==> config.mk <==
export PLATFORM = ihp-sg13g2
export DESIGN_NAME = sign_divide
export DESIGN_NICKNAME = d
export VERILOG_FILES = /design/src/rtl/sign_divide.sv
export SDC_FILE = /design/constraint.sdc
export NUM_CORES = 1
export LEC_CHECK = 0
export BUFFER_PORTS_ARGS = -buffer_cell sg13g2_buf_4
export CORE_MARGIN = 20
export CORE_UTILIZATION = 57
export CTS_CLUSTER_DIAMETER = 120
export DETAILED_ROUTE_END_ITERATION = 8
export GPL_TIMING_DRIVEN = 0
export PLACE_DENSITY = 0.92
export SLEW_MARGIN = 20
export SYNTH_ARGS = -nofsm -noshare
export SYNTH_HDL_FRONTEND = slang
export SYNTH_SLANG_ARGS = --single-unit
export TNS_END_PERCENT = 10
==> constraint.sdc <==
create_clock -name clk -period 1.5 [get_ports clk]
set_clock_uncertainty 0.05 [all_clocks]
set_input_delay 0.3 -clock clk [delete_from_list [all_inputs] [get_ports clk]]
set_output_delay 0.3 -clock clk [all_outputs]
set_load 0.01 [all_outputs]
==> src/rtl/sign_divide.sv <==
// Sequential sign-magnitude restoring divider: one quotient bit per clock, start/busy/done handshake.
// Optional build macro SIGN_DIVIDE_ZERO_NORM_EN forces the sign of a zero magnitude result to 0.
module sign_divide #(
  parameter int DW = 8,
  parameter int VW = 4
) (
  input  logic          clk,
  input  logic          rst,
  input  logic          start,
  input  logic          a_sign,
  input  logic [DW-1:0] a_mag,
  input  logic [VW:0]   b,
  output logic [DW-1:0] q,
  output logic          q_sign,
  output logic [VW-1:0] r,
  output logic          r_sign,
  output logic          busy,
  output logic          done,
  output logic          div_zero,
  output logic [1:0]    o_dbg_state
);

  // Handshake: start is sampled only in IDLE or DONE; busy marks RUN; done is a
  // one-cycle pulse with results valid, and never overlaps busy.
  localparam int CW = (DW > 1) ? $clog2(DW) : 1;

  typedef enum logic [1:0] {
    S_IDLE = 2'd0,
    S_RUN  = 2'd1,
    S_DONE = 2'd2
  } state_t;

  state_t        r_state;
  logic [CW-1:0] r_cnt;
  logic [DW-1:0] r_dvd;
  logic [DW-1:0] r_quo;
  logic [VW:0]   r_p;
  logic [VW-1:0] r_dvs;
  logic          r_a_sign;
  logic          r_b_sign;
  logic          r_zero;
  logic [DW-1:0] r_q;
  logic          r_q_sign;
  logic [VW-1:0] r_r;
  logic          r_r_sign;
  logic          r_busy;
  logic          r_done;
  logic          r_div_zero;

  logic [VW:0]   w_p_shift;
  logic          w_ge;
  logic [VW:0]   w_p_next;
  logic [DW-1:0] w_quo_next;
  logic          w_q_sign;
  logic          w_r_sign;
  logic          w_capture;

  assign w_p_shift  = {r_p[VW-1:0], r_dvd[DW-1]};
  assign w_ge       = (w_p_shift >= {1'b0, r_dvs});
  assign w_p_next   = w_ge ? (w_p_shift - {1'b0, r_dvs}) : w_p_shift;
  assign w_quo_next = {r_quo[DW-2:0], w_ge};
  assign w_capture  = start && (r_state == S_IDLE || r_state == S_DONE);

`ifdef SIGN_DIVIDE_ZERO_NORM_EN
  assign w_q_sign = (w_quo_next != '0) ? (r_a_sign ^ r_b_sign) : 1'b0;
  assign w_r_sign = (w_p_next[VW-1:0] != '0) ? r_a_sign : 1'b0;
`else
  assign w_q_sign = r_a_sign ^ r_b_sign;
  assign w_r_sign = r_a_sign;
`endif

  always_ff @(posedge clk) begin
    if (rst) begin
      r_state    <= S_IDLE;
      r_cnt      <= '0;
      r_dvd      <= '0;
      r_quo      <= '0;
      r_p        <= '0;
      r_dvs      <= '0;
      r_a_sign   <= 1'b0;
      r_b_sign   <= 1'b0;
      r_zero     <= 1'b0;
      r_q        <= '0;
      r_q_sign   <= 1'b0;
      r_r        <= '0;
      r_r_sign   <= 1'b0;
      r_busy     <= 1'b0;
      r_done     <= 1'b0;
      r_div_zero <= 1'b0;
    end else begin
      case (r_state)
        S_IDLE, S_DONE: begin
          r_done <= 1'b0;
          if (w_capture) begin
            r_state    <= S_RUN;
            r_busy     <= 1'b1;
            r_cnt      <= CW'(DW - 1);
            r_dvd      <= a_mag;
            r_quo      <= '0;
            r_p        <= '0;
            r_dvs      <= b[VW-1:0];
            r_a_sign   <= a_sign;
            r_b_sign   <= b[VW];
            r_zero     <= (b[VW-1:0] == '0);
            r_div_zero <= 1'b0;
          end else begin
            r_state <= S_IDLE;
          end
        end
        S_RUN: begin
          if (r_zero) begin
            // Zero divisor (either sign) skips the iterations entirely.
            r_state    <= S_DONE;
            r_busy     <= 1'b0;
            r_done     <= 1'b1;
            r_q        <= '1;
            r_q_sign   <= 1'b0;
            r_r        <= '0;
            r_r_sign   <= 1'b0;
            r_div_zero <= 1'b1;
          end else begin
            r_p   <= w_p_next;
            r_dvd <= {r_dvd[DW-2:0], 1'b0};
            r_quo <= w_quo_next;
            if (r_cnt == '0) begin
              r_state  <= S_DONE;
              r_busy   <= 1'b0;
              r_done   <= 1'b1;
              r_q      <= w_quo_next;
              r_q_sign <= w_q_sign;
              r_r      <= w_p_next[VW-1:0];
              r_r_sign <= w_r_sign;
            end else begin
              r_cnt <= r_cnt - 1'b1;
            end
          end
        end
        default: begin
          r_state <= S_IDLE;
          r_busy  <= 1'b0;
          r_done  <= 1'b0;
        end
      endcase
    end
  end

  assign q           = r_q;
  assign q_sign      = r_q_sign;
  assign r           = r_r;
  assign r_sign      = r_r_sign;
  assign busy        = r_busy;
  assign done        = r_done;
  assign div_zero    = r_div_zero;
  assign o_dbg_state = r_state;

endmodule

== After elaboration in Yosys (flattened, before gate mapping) ==
Index checks and enable logic that the tools add are counted.

* Output and inout bits: 19
* Register bits: 48
* Logic and storage cells: 78
* Input port bits: 17

* Multiplexer cells: 35
* Equal/unequal tests: 7
* $add $sub $neg: 2
* Reduce and logical (&&, ||, !) cells: 15
* $lt $le $gt $ge: 1
* Bitwise logic cells: 2

{| class="wikitable"
|+ Operators with widths
! kind !! count
|-
| 8-bit two-way mux || 4
|-
| 4-bit two-way mux || 5
|-
| 8-bit one-hot mux with 2 select lines || 1
|-
| 7-bit two-way mux || 2
|-
| 7-bit one-hot mux with 2 select lines || 1
|-
| 1-bit two-way mux || 12
|-
| 3-bit two-way mux || 3
|-
| 2-bit inequality test, second input constant || 4
|-
| 4-bit one-hot mux with 2 select lines || 1
|-
| 3-bit one-hot mux with 2 select lines || 1
|-
| 2-bit AND reduction || 3
|-
| 3-bit AND reduction || 2
|-
| 5-bit by 4-bit greater-or-equal comparator with 1-bit output || 1
|-
| 4-bit logical NOT || 1
|-
| 2-bit two-way mux || 2
|-
| 1-bit one-hot mux with 2 select lines || 2
|-
| 2-bit one-hot mux with 2 select lines || 1
|-
| 4-bit AND reduction || 1
|-
| 2-bit nonzero test || 2
|-
| 2-bit OR reduction || 2
|-
| 4-bit subtractor || 1
|-
| 3-bit logical NOT || 1
|-
| 3-bit inequality test, second input constant || 1
|-
| 3-bit by 1-bit subtractor with 3-bit output, second input constant || 1
|-
| other kinds (7) || 7
|}

== Depth between registers and ports, before layout ==
Gate-level depths: netlist of the first run.

* Depth in word-level cells: 5
* Gate-level depth with buffers: 7
* Mapped depth without buffers: 5

== Worst setup path before layout of the first run ==
OpenSTA, ideal clock, no wires.

* Path kind: register to register
* Start: register r_p[2]
* End: register r_p[0]
* Arrival time: 0.908 ns
* Required time: 1.329 ns
* Library setup time: 0.121 ns
* Period minus slack after synthesis: 1.080 ns
* Stages on the path, launching flop included: 6
* Path buffers: 0
* Setup slack: 0.420 ns
* Cells stage by stage: dfrbpq_1 nor2b_1 nor3_2 a221oi_1 nand4_1 nand3_1

* Word-level cells in the longest chain between the ends: 4

{| class="wikitable"
|+ Ends and longest elaborated chain
! element !! line !! RTL
|-
| start: declaration || 37 || <nowiki>logic [VW:0] r_p;</nowiki>
|-
| start signal: assignment || 122 || <nowiki>r_p <= w_p_next;</nowiki>
|-
| 5-bit by 4-bit greater-or-equal comparator with 1-bit output || 59 || <nowiki>assign w_ge = (w_p_shift >= {1'b0, r_dvs});</nowiki>
|-
| 4-bit two-way mux || 60 || <nowiki>assign w_p_next = w_ge ? (w_p_shift - {1'b0, r_dvs}) : w_p_shift;</nowiki>
|-
| 4-bit two-way mux || 111 || <nowiki>if (r_zero) begin</nowiki>
|-
| 4-bit one-hot mux with 2 select lines || 91 || <nowiki>case (r_state)</nowiki>
|}

No other way between the ends. The select of a mux whose other input is x is not followed.
A chain may end at the register's enable or synchronous reset.

== Worst setup path in the final report of the first run ==
* Start: register r_zero
* End: register r_r[2] (netlist: r[2])

* Word-level cells in the longest chain between the ends: 2
* Elaborated cells between the ends (all ways): 3
* Those cells by class: mux (1); reduce/logical (2)

{| class="wikitable"
|+ Ends and longest elaborated chain
! element !! line !! RTL
|-
| start: declaration || 41 || <nowiki>logic r_zero;</nowiki>
|-
| start signal: assignment || 104 || <nowiki>r_zero <= (b[VW-1:0] == '0);</nowiki>
|-
| 2-bit nonzero test (no source line) || -- ||
|-
| 2-bit AND reduction (no source line) || -- ||
|-
| end signal: assignment || 131 || <nowiki>r_r <= w_p_next[VW-1:0];</nowiki>
|-
| end: declaration || 44 || <nowiki>logic [VW-1:0] r_r;</nowiki>
|}

Parallel ways exist; a longest one is shown, timed or not.

==> impl_metrics.yaml, run 1 <==
detailed_routing:
  postRouteAntennaNets: 0
  drt_iter0_drc: 141
  wl_metal4_um: 559
  drt_wl_total_um: 8880
  wirelength_metal2_um: 4470
  drcViolationCount: 0
  wl_per_cell_um: 22.9
  dr_wl_metal3_um: 3840
  drtPass1Iterations: 4
  viasPerCell: 5.87
  vias: 2273
setup_path:
  cp-end-kind: "flip-flop"
  crit_path_start_kind: "flip-flop"
  required_ns: 1.56
  cp.arrival_ns: 1.44
  cp-startpoint: "r_zero"
  worstSetupPathType: "flip-flop to flip-flop"
  critPathMaxFanout: 8
  rr_startpoint: "r_zero"
placed_design:
  port_buffers: 35
  dp.cells: 375
  hpwl_um: 7050
  gp_congestion: 0.509
power_and_ir_drop:
  p_leak_nw: 139
  p_per_area_mw_per_mm2: 494
  ir_drop_mv: 4.94
job:
  drv_cap: 0
floorplan:
  die_w_um: 128
  fp.dieH_um: 128
  io-pin-count: 36
  start_util_pct: 60.7
  die_area_mm2: 0.0164
  core_area_mm2: 0.00730
  tapCellCount: 0
  num_rows: 22
grt:
  grt_first_pass_wirelength_um: 14200
  grt_pass1_vias: 2250
  antenna_found_initial: 0
  overflow: 0
  grt_use_total_pct: 7.88
  grt_max_degree: 9
sta:
  drv_slew: 0
  finalCriticalPeriod_ns: 1.38
  drv_fanout: 0
  rsz0062_at_grt: "false"
  fmax_mhz: 724
  period_share_pct: 92.0
  tightest_slew_ns: 0.392
  finalSetupViolations: 0
  relSlewSlack_pct: 84.4
  timing.final.hold_violations: 0
finish:
  num_antenna_cells: 0
  layout-drive-gt1-share_pct: 15.8
  mostFrequentLayoutCells: "dfrbpq_1, tiehi, buf_4"
  fin_nets: 406
  syn_to_final_growth_pct: 25.5
  nFillCells: 337
  final_util_pct: 76.2
  stdcell_count: 387
clock_network:
  clk_latency_ns: 0.23
  clk_pin_slew_worst_paths_ns: 0.05
  cts.sinks: 48
  cts_tree: "done"
  cts_max_path_buffers: 2
  cts_buffers: 9
  cts-root-buf: "buf_4"
  h-tree-depth: 3
yosys:
  yosys-top-cells-area: "dfrbpq_1, nand2_1, a21oi_1"
  ys_seq_area_share_pct: 53.1
  synth_top_area_share_pct: 53.1
  synth_top_area_cell: "dfrbpq_1"
  ys_seq_elements: 48
  syn_area_mm2: 0.00443
  synth-main-ff-cell: "dfrbpq_1"
  ys_warn_count: 1
  syn_inst: 277
  avgSynthCellArea_um2: 16.0
  synth_cell_type_count: 30
min_path:
  worstHoldStart: "a_sign"
  worstHoldPathType: "input port to flip-flop"
status:
  status: "finished, final reports clean"
kinds of logic (layout without fill, tap and decap cells):
logic type | Yosys count | after routing | synth area share, %
buffers and inverters | 32 | 95 | 5.20
muxes | 2 | 2 | 0.819
DFF | 48 | 48 | 53.1
other | 1 | 48 | 0.164
and+or+nand+nor | 126 | 126 | 24.6
xor gates and xnor gates | 2 | 2 | 0.655
AOI/OAI and AO/OA | 66 | 66 | 15.5
cell usage after synthesis (2+ instances only):
library cell and count:
nand3_1 14, a21o_1 4, or3_1 2, nand4_1 3, buf_1 9, o21ai_1 12
buf_2 6, a21oi_1 28, nor4_1 2, or4_1 2, or2_1 5, nor2_1 15
nand2b_1 7, nor3_1 15, a221oi_1 10, a22oi_1 12, nor2b_1 9, and2_1 9
mux2_1 2, inv_1 16, nand2_1 39, dfrbpq_1 48
worst paths after layout:
path	end	slack, ns	depth (start not counted)
max reg2reg	r[2]	0.12	6
min	r_a_sign	0.19	3
min reg2reg	busy	0.24	2
max	r[2]	0.12	6
repair_timing:
item / 4_1_cts / 5_1_grt
hold buffers: 0 / 0
pin swaps: 0 / 1
endpoints found under the setup margin: 1 / 19
setup buffers: 0 / 3
gates resized for setup: 1 / 5
through the flow:
stage / worst slack [ns] / TNS (ns) / total power [mW] / hold WS [ns] / area, µm²
2_1_floorplan: 0.420 / 0 / 2.11 / 0.228 / 4770
3_3_place_gp: 0.253 / 0 / 2.23 / 0.226 / 5280
3_5_place_dp: -0.00756 / -0.00756 / 2.27 / 0.229 / 5400
4_1_cts: 0.00401 / 0 / 2.75 / 0.181 / 5530
5_1_grt: 0.0112 / 0 / 2.86 / 0.172 / 5560
6_report: 0.119 / 0 / 2.75 / 0.186 / 5560
report_power, final:
group,switching (mW),total [mW],internal [mW]
combinational,0.220,0.392,0.173
sequential,0.0407,1.87,1.83
clock,0.265,0.485,0.220
total,0.525,2.75,2.23
state kept, by name, summed over array words and instances, names as in the netlist:
signal / cells
r_sign: 1
r_dvs: 4
r: 4
o_dbg_state: 2
r_dvd: 8
r_quo: 7
q: 8
q_sign: 1
r_p: 4
r_b_sign: 1
r_zero: 1
done: 1
busy: 1
r_cnt: 3
div_zero: 1
r_a_sign: 1
critical path, stage by stage (launching register included):
cell      delay (ns)
dfrbpq_1        0.18
buf_2           0.09
buf_1           0.18
or2_1           0.17
nor3_1          0.34
nand4_1         0.18
nand4_1         0.07
metal layers:
metal	global-route usage [%]	share of wire, %	vias to the layer above
Metal1	-	-	1174
Metal2	20.3	50	1002
Metal3	11.9	43	95
Metal4	0.407	6.3	2
Metal5	0	0.034	-
area by class of cell:
type	instances	area (µm²)	area share, %
Sequential cell	48	2350	42.3
Buffer	16	143	2.58
Clock buffer	9	131	2.35
Multi-Input combinational cell	196	1850	33.2
Inverter	16	87.1	1.57
Tie cell	48	348	6.26
Timing Repair Buffer	54	657	11.8
No activity file was read; power rests on OpenSTA's default activity.
==> inputs of run 2 (changes only) <==
--- a/config.mk
+++ b/config.mk
@@ -5,7 +5,7 @@
 export SDC_FILE = /design/constraint.sdc
 export NUM_CORES = 1
 export LEC_CHECK = 0
-export BUFFER_PORTS_ARGS = -buffer_cell sg13g2_buf_4
+export BUFFER_PORTS_ARGS = -buffer_cell sg13g2_buf_2
 export CORE_MARGIN = 20
 export CORE_UTILIZATION = 57
 export CTS_CLUSTER_DIAMETER = 120
==> run 2 against run 1 <==
Non-clock buffer count shrank 3. Worst setup slack lost 0.042 ns. Critical path depth rose by 3. Routed wire length barely moved. Power is 1.4% lower. Die area is the same. Highest routed layer unchanged. Maximum frequency down 3.0%. Critical endpoint is now r_p[0]. Register-to-register slack lost 0.04 ns. Clock power shrank 1%. Global-route usage decreased by 0.095 points. Sequential power about the same. Flip-flop and latch count unchanged.
==> impl_metrics.yaml, run 2 (synthesized netlist as in run 1, its figures left out) <==
sta:
  finalSetupViolations: 0
  fmax_mhz: 703
  period_share_pct: 94.9
  timing.final.hold_violations: 0
  drv_fanout: 0
  tightest_slew_ns: 0.385
  finalCriticalPeriod_ns: 1.42
  relSlewSlack_pct: 84.7
  drv_slew: 0
grt:
  grt_first_pass_wirelength_um: 14000
  grt_max_degree: 9
  antenna_found_initial: 0
  overflow: 0
  grt_pass1_vias: 2184
  grt_use_total_pct: 7.79
power_and_ir_drop:
  p_leak_nw: 147
  switching_share_pct: 19.0
  switching_power_uw: 515
  p_per_area_mw_per_mm2: 507
  combinationalPowerShare_pct: 13.3
  pwr-share-clk_pct: 17.7
  p_int_mw: 2.20
  p_total_mw: 2.71
  ir_drop_mv: 3.54
  seq_power_share_pct: 69.0
setup_path:
  crit_path_start_kind: "flip-flop"
  regToRegEndpoint: "r_p[0]"
  cp.arrival_ns: 1.47
  r2r_cells: 9
  rrSetupSlack_ns: 0.08
  rr_startpoint: "o_dbg_state[0]"
  required_ns: 1.55
  critPathMaxFanout: 8
  worstSetupPathType: "flip-flop to flip-flop"
  cp-end-kind: "flip-flop"
clock_network:
  clk_latency_ns: 0.22
  cts_tree: "done"
  cts.sinks: 48
  cts-root-buf: "buf_4"
  cts_max_path_buffers: 2
  clk_pin_slew_worst_paths_ns: 0.04
  cts_buffers: 9
  postCtsSetupRepairBufs: 0
  h-tree-depth: 3
finish:
  fin_nets: 403
  mostFrequentLayoutCells: "dfrbpq_1, tiehi, buf_2"
  layout-drive-gt1-share_pct: 15.4
  design_area_mm2: 0.00535
  syn_to_final_growth_pct: 20.8
  num_antenna_cells: 0
  final_util_pct: 73.3
floorplan:
  num_rows: 22
  fp.dieH_um: 128
  tapCellCount: 0
  die_w_um: 128
  start_util_pct: 60.7
  core_area_mm2: 0.00730
  io-pin-count: 36
  die_area_mm2: 0.0164
placed_design:
  gp_congestion: 0.508
  postPlaceCellArea_mm2: 0.00521
  port_buffers: 35
  hpwl_um: 7020
detailed_routing:
  dr_wl_metal3_um: 3900
  drtPass1Iterations: 4
  vias: 2234
  drcViolationCount: 0
  postRouteAntennaNets: 0
  wirelength_metal2_um: 4350
  drt_iter0_drc: 91
  wl_per_cell_um: 23.1
  drt_wl_total_um: 8880
  wl_metal4_um: 517
  viasPerCell: 5.82
  top_layer: "Metal5"
min_path:
  worstHoldPathType: "input port to flip-flop"
  min_delay_path_depth: 3
  worstHoldStart: "a_mag[0]"
  hold_end: "r_dvd[0]"
job:
  drv_cap: 0
status:
  status: "finished, final reports clean"
==> run 2: cell count changes in the layout (fill, tap and decap cells not counted), sizes merged <==
| cell | previous run | this run |
|---|---|---|
| buf | 79 | 76 |
==> run 2: final cells by class <==
class,instances,area [µm²]
Buffer,16,143
Clock buffer,9,131
Fill cell,351,1950
Inverter,16,87.1
Multi-Input combinational cell,196,1850
Sequential cell,48,2350
Tie cell,48,348
Timing Repair Buffer,51,439
==> run 2: per-stage QoR <==
| stage | TNS [ns] | hold WS (ns) | std cells | setup WS, ns |
|---|---|---|---|---|
| 3_3_place_gp | 0 | 0.220 | 359 | 0.258 |
| 2_1_floorplan | 0 | 0.228 | 324 | 0.420 |
| 4_1_cts | 0 | 0.184 | 384 | 0.00230 |
| 3_5_place_dp | -0.00477 | 0.226 | 375 | -0.00477 |
| 6_report | 0 | 0.200 | 384 | 0.0771 |
| 5_1_grt | -0.00212 | 0.171 | 384 | -0.00212 |
==> run 2: worst max path at each step <==
stage	start	end	slack (ns)	cells after the start
2_1_floorplan	r_p[2]	r_p[0]	0.42	5
3_3_place_gp	o_dbg_state[0]	r_p[2]	0.26	6
3_5_place_dp	o_dbg_state[0]	r_cnt[2]	-0.005	8
4_1_cts	o_dbg_state[0]	r_p[0]	0.002	9
5_1_grt	o_dbg_state[0]	r_p[0]	-0.002	9
6_report	o_dbg_state[0]	r_p[0]	0.08	9
==> run 2: timing repair <==
action                     4_1_cts  5_1_grt
setup endpoints to repair        1       19
resized for setup                1        4
hold buffers                     0        0
==> run 2: power by group through the flow <==
stage          combinational, mW  sequential [mW]  clock, mW
2_1_floorplan              0.224             1.89          0
3_3_place_gp               0.319             1.89          0
3_5_place_dp               0.352             1.89          0
4_1_cts                    0.355             1.87      0.503
5_1_grt                    0.399             1.88      0.548
6_report                   0.362             1.87      0.479
==> run 2: worst max-delay path, cell delays in order (launching register included) <==
cell and delay (ns):
dfrbpq_1 0.23, nand2b_1 0.09, buf_2 0.09, buf_1 0.15, nor2_2 0.08, buf_2 0.14, buf_1 0.13, buf_2 0.15
nand4_1 0.12, nand3_1 0.07
==> run 2: layer usage <==
metal | track usage [%] | vias to the layer above
Metal1 | - | 1167
Metal2 | 20.2 | 970
Metal3 | 11.6 | 91
Metal4 | 0.407 | 6
Metal5 | 0 | -
==> inputs of run 3 (changes only) <==
--- a/config.mk
+++ b/config.mk
@@ -12,6 +12,7 @@
 export DETAILED_ROUTE_END_ITERATION = 8
 export GPL_TIMING_DRIVEN = 0
 export PLACE_DENSITY = 0.92
+export RECOVER_POWER = 50
 export SLEW_MARGIN = 20
 export SYNTH_ARGS = -nofsm -noshare
 export SYNTH_HDL_FRONTEND = slang
==> run 3 against run 2 <==
Die area did not move. Utilization is 0.50 points lower. Critical path type unchanged. Sequential power about the same. Critical path depth down 2. Final cell count unchanged.
==> impl_metrics.yaml, run 3 (synthesized netlist as in run 1, its figures left out) <==
status:
  status: "finished, final reports clean"
clock_network:
  cts_resized: 1
  hold_buffers: 0
  cts_max_path_buffers: 2
  cts-root-buf: "buf_4"
  cts.sinks: 48
  cts_tree: "done"
  postCtsSetupRepairBufs: 0
  clk_latency_ns: 0.23
  h-tree-depth: 3
  clk_pin_slew_worst_paths_ns: 0.04
  cts_buffers: 9
detailed_routing:
  wl_per_cell_um: 23.1
  wirelength_metal2_um: 4440
  drtPass1Iterations: 4
  drt_wl_total_um: 8880
  wl_metal4_um: 463
  viasPerCell: 5.86
  vias: 2250
  drcViolationCount: 0
  drt_iter0_drc: 85
  postRouteAntennaNets: 0
  dr_wl_metal3_um: 3880
setup_path:
  r2r_cells: 7
  crit_path_start_kind: "flip-flop"
  regToRegEndpoint: "r_p[2]"
  crit_path_cell_trace: "nand2b_1 -> buf_2 -> buf_1 -> o21ai_1 -> nor2_1 -> a22oi_1 -> nand3_1"
  cpPeakStageDelay_ns: 0.34
  cp-end-kind: "flip-flop"
  critPathMaxFanout: 8
  worstSetupPathType: "flip-flop to flip-flop"
  rrSetupSlack_ns: 0.06
  required_ns: 1.55
  rr_startpoint: "o_dbg_state[0]"
  cp-startpoint: "o_dbg_state[0]"
  crit_slowest_cell: "o21ai_1"
  cp.arrival_ns: 1.49
finish:
  design_area_mm2: 0.00532
  mostFrequentLayoutCells: "dfrbpq_1, tiehi, buf_1"
  stdcell_count: 384
  num_antenna_cells: 0
  layout-drive-gt1-share_pct: 10.2
  fin_nets: 403
  syn_to_final_growth_pct: 19.9
power_and_ir_drop:
  pwr-share-clk_pct: 17.8
  p_int_mw: 2.19
  seq_power_share_pct: 69.1
  switching_power_uw: 518
  p_per_area_mw_per_mm2: 510
  switching_share_pct: 19.1
  p_total_mw: 2.71
  combinationalPowerShare_pct: 13.2
  p_leak_nw: 146
  ir_drop_mv: 3.31
sta:
  fmax_mhz: 696
  relSlewSlack_pct: 84.5
  finalCriticalPeriod_ns: 1.44
  drv_slew: 0
  finalSetupViolations: 0
  period_share_pct: 95.7
  drv_fanout: 0
  tightest_slew_ns: 0.388
  timing.final.hold_violations: 0
  tns_ns: 0
  rsz0062_at_grt: "false"
job:
  drv_cap: 0
grt:
  overflow: 0
  grt_use_total_pct: 7.79
  grt_pass1_vias: 2184
  grt_first_pass_wirelength_um: 14000
  grt_max_degree: 9
  antenna_found_initial: 0
placed_design:
  port_buffers: 35
  gp_congestion: 0.508
  postPlaceCellArea_mm2: 0.00521
  dp.cells: 375
  hpwl_um: 7020
min_path:
  min_delay_path_depth: 3
  worstHoldPathType: "input port to flip-flop"
  worstHoldStart: "a_mag[0]"
  hold_end: "r_dvd[0]"
floorplan:
  core_area_mm2: 0.00730
  num_rows: 22
  die_w_um: 128
  tapCellCount: 0
  start_util_pct: 60.7
  die_area_mm2: 0.0164
  fp.dieH_um: 128
  io-pin-count: 36
[run 3: changes by cell type in the layout (fill, tap and decap cells not counted)]
cell,before,now
buf_1,22,42
buf_2,44,24
[run 3: power by group through the flow]
stage	Sequential, mW	Combinational [mW]	Clock (mW)
after floorplan	1.89	0.224	0
after global placement	1.89	0.319	0
after detailed placement	1.89	0.352	0
after CTS	1.87	0.355	0.503
after global routing	1.88	0.392	0.548
final	1.87	0.357	0.481
[run 3: area by class of cell]
class                      count  area [µm²]
clock buffer                   9         131
inverter                      16        87.1
tie                           48         348
buffer                        16         143
fill                         359        1990
timing repair buffer          51         403
sequential                    48        2350
multi-input combinational    196        1850
[run 3: worst max-delay path by stage]
stage | cells past startpoint | slack (ns) | end
after CTS | 9 | 0.002 | r_p[0]
after floorplan | 5 | 0.42 | r_p[0]
final | 7 | 0.06 | r_p[2]
after global placement | 6 | 0.26 | r_p[2]
after global routing | 9 | 0.0008 | r_p[0]
after detailed placement | 8 | -0.005 | r_cnt[2]
[run 3: routing by layer]
layer / up-vias / part of all wire [%] / GRT usage (%)
Metal1: 1167 / - / -
Metal2: 992 / 50 / 20.2
Metal4: 4 / 5.2 / 0.407
Metal3: 87 / 44 / 11.6
Metal5: - / 1.1 / 0
[run 3: critical path: cells and delay by family (launching register included)]
kind | cells | cell delay, ns
buf+inv | 2 | 0.25
simple gates | 3 | 0.33
flops | 1 | 0.23
compound gates | 2 | 0.47
[run 3: through the flow]
step	hold slack (ns)	utilization [%]	worst slack (ns)
3_3_place_gp	0.220	69.7	0.258
6_report	0.200	72.8	0.0642
5_1_grt	0.171	72.8	0.000764
2_1_floorplan	0.228	-	0.420
3_5_place_dp	0.226	71.3	-0.00477
4_1_cts	0.184	73.1	0.00230
